[config.mk]
export PLATFORM = ihp-sg13g2
export DESIGN_NAME = branch_prediction_unit
export DESIGN_NICKNAME = d
export VERILOG_FILES = /design/src/rtl/branch_prediction_unit_pkg.sv /design/src/rtl/branch_prediction_unit_bht.sv /design/src/rtl/branch_prediction_unit.sv
export SDC_FILE = /design/constraint.sdc
export NUM_CORES = 1
export LEC_CHECK = 0
export BUFFER_PORTS_ARGS = -buffer_cell sg13g2_buf_2
export CORE_ASPECT_RATIO = 0.9
export CORE_MARGIN = 20
export CORE_UTILIZATION = 60
export CTS_CLUSTER_DIAMETER = 60
export CTS_CLUSTER_SIZE = 4
export DETAILED_ROUTE_END_ITERATION = 7
export PLACE_DENSITY_LB_ADDON = 0.1
export SLEW_MARGIN = 10
export SYNTH_ARGS = -nofsm -noshare
export SYNTH_HDL_FRONTEND = slang
export SYNTH_HIERARCHICAL = 1
export SYNTH_SLANG_ARGS = --single-unit
[constraint.sdc]
create_clock -name clock -period 2.4 [get_ports clock]
set_input_delay 0.36 -clock clock [delete_from_list [all_inputs] [get_ports clock]]
set_output_delay 0.36 -clock clock [all_outputs]
set_load 0.01 [all_outputs]
[src/rtl/branch_prediction_unit_pkg.sv]
// branch_prediction_unit_pkg: next-PC select codes, branch funct3 codes and outcome decode helpers
package branch_prediction_unit_pkg;
  localparam logic [2:0] NEXT_PC_FETCH_4   = 3'b000;
  localparam logic [2:0] NEXT_PC_FETCH_IMM = 3'b001;
  localparam logic [2:0] NEXT_PC_EXEC_IMM  = 3'b010;
  localparam logic [2:0] NEXT_PC_JALR      = 3'b011;
  localparam logic [2:0] NEXT_PC_EXEC_4    = 3'b100;
  localparam logic [2:0] NEXT_PC_TRAP      = 3'b101;
  localparam logic [2:0] FUNCT3_BRANCH_BEQ  = 3'b000;
  localparam logic [2:0] FUNCT3_BRANCH_BNE  = 3'b001;
  localparam logic [2:0] FUNCT3_BRANCH_BLT  = 3'b100;
  localparam logic [2:0] FUNCT3_BRANCH_BGE  = 3'b101;
  localparam logic [2:0] FUNCT3_BRANCH_BLTU = 3'b110;
  localparam logic [2:0] FUNCT3_BRANCH_BGEU = 3'b111;
  localparam logic [1:0] CNT_INIT_DEFAULT = 2'b01;
  function automatic logic branch_legal(input logic [2:0] f3);
    return f3[2:1] != 2'b01;
  endfunction
  // EQ/GE/GEU are taken when the ALU compare result is zero, the others when it is not
  function automatic logic taken_on_zero(input logic [2:0] f3);
    return f3 == FUNCT3_BRANCH_BEQ || f3 == FUNCT3_BRANCH_BGE || f3 == FUNCT3_BRANCH_BGEU;
  endfunction
endpackage

[src/rtl/branch_prediction_unit_bht.sv]
// branch_history_table: 2-bit saturating counters, async read, saturating update on write
module branch_history_table
  import branch_prediction_unit_pkg::*;
#(
  parameter int         ENTRIES  = 64,
  parameter logic [1:0] CNT_INIT = CNT_INIT_DEFAULT,
  localparam int        IDX_W    = $clog2(ENTRIES)
) (
  input  logic             clock,
  input  logic             reset_n,
  input  logic [IDX_W-1:0] i_rd_idx,
  output logic [1:0]       o_rd_cnt,
  input  logic             i_wr_en,
  input  logic [IDX_W-1:0] i_wr_idx,
  input  logic             i_wr_taken
);
  logic [1:0] r_cnt [ENTRIES];
  logic [1:0] w_cur;
  logic [1:0] w_nxt;
  assign w_cur = r_cnt[i_wr_idx];
  assign w_nxt = i_wr_taken ? (w_cur == 2'b11 ? 2'b11 : w_cur + 2'd1)
                            : (w_cur == 2'b00 ? 2'b00 : w_cur - 2'd1);
  assign o_rd_cnt = r_cnt[i_rd_idx];
  always_ff @(posedge clock or negedge reset_n) begin
    if (!reset_n)
      for (int i = 0; i < ENTRIES; i++) r_cnt[i] <= CNT_INIT;
    else if (i_wr_en)
      r_cnt[i_wr_idx] <= w_nxt;
  end
endmodule

[src/rtl/branch_prediction_unit.sv]
// branch_prediction_unit: branch resolve/predict, next-PC select, flush and branch statistics
module branch_prediction_unit
  import branch_prediction_unit_pkg::*;
#(
  parameter int         BHT_ENTRIES = 64,
  parameter int         XLEN        = 32,
  parameter logic [1:0] CNT_INIT    = CNT_INIT_DEFAULT,
  parameter int         STAT_W      = 32,
  localparam int        IDX_W       = $clog2(BHT_ENTRIES)
) (
  input  logic              clock,
  input  logic              reset_n,
  input  logic              fetch_valid,
  input  logic              fetch_is_branch,
  input  logic [XLEN-1:0]   fetch_pc,
  output logic              predict_taken,
  input  logic              resolve_valid,
  input  logic [XLEN-1:0]   resolve_pc,
  input  logic              branch_enable,
  input  logic              jal_enable,
  input  logic              jalr_enable,
  input  logic              result_equal_zero,
  input  logic [2:0]        inst_funct3,
  input  logic              resolve_predicted_taken,
  output logic [2:0]        next_pc_select,
  output logic              flush,
  input  logic              stats_clear,
  output logic [STAT_W-1:0] branch_count,
  output logic [STAT_W-1:0] mispredict_count
);
  logic [1:0]        w_cnt;
  logic              w_legal;
  logic              w_taken;
  logic              w_rb;
  logic              w_mp;
  logic              w_jal;
  logic              w_jalr;
  logic              w_unused;
  logic [STAT_W-1:0] r_branch_count;
  logic [STAT_W-1:0] r_mispredict_count;
  assign w_legal = branch_legal(inst_funct3);
  assign w_taken = branch_enable & w_legal & (taken_on_zero(inst_funct3) == result_equal_zero);
  assign w_rb    = resolve_valid & branch_enable & w_legal;
  assign w_mp    = w_rb & (w_taken != resolve_predicted_taken);
  assign w_jal   = resolve_valid & !branch_enable & jal_enable;
  assign w_jalr  = resolve_valid & !branch_enable & !jal_enable & jalr_enable;
  assign w_unused = ^{fetch_pc[XLEN-1:IDX_W+2], fetch_pc[1:0], resolve_pc[XLEN-1:IDX_W+2],
                      resolve_pc[1:0], w_cnt[0]};
  branch_history_table #(.ENTRIES(BHT_ENTRIES), .CNT_INIT(CNT_INIT)) u_bht (
    .clock      (clock),
    .reset_n    (reset_n),
    .i_rd_idx   (fetch_pc[IDX_W+1:2]),
    .o_rd_cnt   (w_cnt),
    .i_wr_en    (w_rb),
    .i_wr_idx   (resolve_pc[IDX_W+1:2]),
    .i_wr_taken (w_taken)
  );
  assign predict_taken = fetch_valid & fetch_is_branch & w_cnt[1];
  always_comb begin
    next_pc_select = w_mp          ? (w_taken ? NEXT_PC_EXEC_IMM : NEXT_PC_EXEC_4) :
                     w_jal         ? NEXT_PC_EXEC_IMM :
                     w_jalr        ? NEXT_PC_JALR :
                     predict_taken ? NEXT_PC_FETCH_IMM : NEXT_PC_FETCH_4;
    flush = w_mp | w_jal | w_jalr;
  end
  // counters stick at all-ones; clear takes precedence over counting
  always_ff @(posedge clock or negedge reset_n) begin
    if (!reset_n) begin
      r_branch_count     <= '0;
      r_mispredict_count <= '0;
    end else if (stats_clear) begin
      r_branch_count     <= '0;
      r_mispredict_count <= '0;
    end else begin
      if (w_rb && !(&r_branch_count)) r_branch_count <= r_branch_count + STAT_W'(1);
      if (w_mp && !(&r_mispredict_count)) r_mispredict_count <= r_mispredict_count + STAT_W'(1);
    end
  end
  assign branch_count     = r_branch_count;
  assign mispredict_count = r_mispredict_count;
endmodule

==> results.py <==
metrics = {
    "status": {
        "outcome": "finished with violations",
        "violations": "max-fanout violations",
    },
    "die": {
        "core_region_area_um2": 34600,
        "die_area_um2": 52400,
        "io_pins": 147,
        "num_tap_cells": 0,
        "initial_utilization_pct": 62.0,
        "floorplan.die.width_um": 239,
        "dieHeight_um": 219,
        "fp-row-count": 46,
    },
    "routing": {
        "drt-pass1-iter-count": 5,
        "drc_errors": 0,
        "postRouteWirelength_um": 46100,
        "routed_via_density": 7.00,
        "wl_per_cell_um": 30.0,
        "vias": 10700,
        "initialDrtViolationCount": 811,
        "detail-route-antenna-nets": 0,
    },
    "critical_path": {
        "crit_cells": 10,
        "path_delay_family": "multiplexers",
        "critPathMaxStageDelay_ps": 210,
        "crit_fanout": 7,
        "startpoint_of_the_most_critical_register_to_register_path": "mispredict_count[8]$_DFFE_PN0P_",
        "reg2reg_slack_ps": 500,
        "timing.critical_path.from_type": "input port",
        "worstPathRequired_ps": 2040,
        "cp_num_buf_inv": 3,
        "worst_r2r_path_depth": 6,
        "startpoint": "fetch_pc[2]",
        "critPathCaptureType": "output port",
        "crit_end": "next_pc_select[0]",
        "worstPathCellList": "buf_2 -> buf_1 -> mux4_1 -> mux4_1 -> mux2_1 -> nor2_1 -> a21oi_1 -> nand3_1 -> a221oi_1 -> buf_2",
        "critical_register_to_register_path_endpoint": "mispredict_count[24]$_DFFE_PN0P_",
        "worst_ep_arrival_time_ps": 1830,
        "critical_path_start_end_classification": "input port to output port",
        "cp_slowest_cell": "mux4_1",
    },
    "sta": {
        "timing.final.crit_period_ps": 2190,
        "worst_case_clock_skew_ps": 6.93,
        "hold_ws_ps": 234,
        "slew_headroom_pct": 76.6,
        "hold_viol_final": 0,
        "setup_tns_ps": 0,
        "slew_violations": 0,
        "report.final.setup_viol": 0,
        "setup_slack_ps": 211,
        "setup_repair_after_global_routing_missed_its_margin": "no",
        "fanout_violations": 1,
        "clock.fmax_mhz": 457,
        "timing_worst_slew_pin_value_ps": 586,
        "final_min_period_over_clock_period_pct": 91.2,
    },
    "power": {
        "power_switching_mw": 1.54,
        "vdd_ir_drop_max_v": 0.0107,
        "seqPwrFrac_pct": 54.1,
        "p_per_area_nw_per_um2": 345,
        "netSwitchingFraction_pct": 18.8,
        "pwr-share-comb_pct": 9.8,
        "power.clock.fraction_pct": 36.1,
        "internal_power_mw": 6.64,
        "p_leak_nw": 840,
        "power.total_mw": 8.18,
    },
    "global_route": {
        "groute.usage.overall_pct": 11.4,
        "grt_antenna_before_repair": 0,
        "pin_count_of_the_biggest_net_entering_global_routing": 17,
        "grt_pass1_wl_um": 70700,
        "first_global_vias": 10300,
        "overflow": 0,
    },
    "clock_network": {
        "clkLatencyLatePin_ps": 370,
        "numCtsBuffers": 49,
        "cts_root_buf": "buf_8",
        "clock_sinks": 192,
        "clock_path_buffers": 3,
        "htree_num_levels": 5,
        "path_clk_slew_ps": 30,
        "cts_post_setup_buffers_inserted": 0,
        "post_cts_resize_count": 0,
        "tritoncts": "done",
        "hold_fix_buffers_cts": 0,
    },
    "yosys": {
        "synth_warnings": 4,
        "syn_area_um2": 21400,
        "synth.net_count": 1406,
        "syn-mean-instance-area_um2": 16.1,
        "netlist_instances": 1328,
    },
    "final_layout": {
        "num-nets-final": 1614,
        "postLayoutCellArea_um2": 23700,
        "layout_common_cells": "192 x dfrbpq_1, 180 x a21oi_1, 151 x inv_1",
        "layoutNonFillerInstCount": 1534,
        "final_core_utilization_pct": 68.7,
        "layout-drive-gt1-share_pct": 13.4,
        "layout_commonest_cell": "dfrbpq_1",
        "antenna-diode-count": 0,
        "area_delta_synth_final_pct": 10.8,
    },
    "placement": {
        "place.port_buffers": 94,
        "detailed_place_hpwl_um": 34400,
        "preCtsSetupSlack_ps": 44.2,
        "post-place-cells": 1485,
        "placed_cell_area_um2": 22200,
        "gp_congestion": 0.533,
    },
    "flow_run": {
        "cap_violations": 0,
    },
    "worst_hold_path": {
        "hp-class": "input port to async pin",
    },
}
## layout make-up
class	count	area, µm²
timing repair buffer	272	2410
multi-input combinational	867	9560
fill	1608	10800
inverter	154	844
clock buffer	49	1500
sequential	192	9410
## worst min-delay path by stage
stage                                         to  slack (ps)  cells after the start
finish              u_bht/r_cnt[122]$_DFFE_PN1P_         230                      1
global route        u_bht/r_cnt[122]$_DFFE_PN1P_         210                      1
CTS                 u_bht/r_cnt[122]$_DFFE_PN1P_         210                      1
detailed placement   u_bht/r_cnt[68]$_DFFE_PN1P_         290                      2
global placement     u_bht/r_cnt[98]$_DFFE_PN1P_         290                      2
floorplan           u_bht/r_cnt[104]$_DFFE_PN1P_         270                      2
## registers in the layout, summed over array words and instances, names as in the netlist
name and cells:
u_bht/r_cnt 128, branch_count 32, mispredict_count 32
## power groups by stage
stage	Clock, mW	Combinational (mW)	Sequential, mW
after global placement	0	0.771	4.45
after floorplan	0	0.597	4.42
after global routing	3.10	0.871	4.43
final	2.95	0.802	4.42
after CTS	2.97	0.790	4.42
after detailed placement	0	0.784	4.45
## routing by layer
metal   track usage, %  wire (µm)
Metal2            27.1      21800
Metal4           0.442       2780
Metal5               0         55
Metal3            18.9      21500
Note: power is estimated with default switching activity, not from simulation.
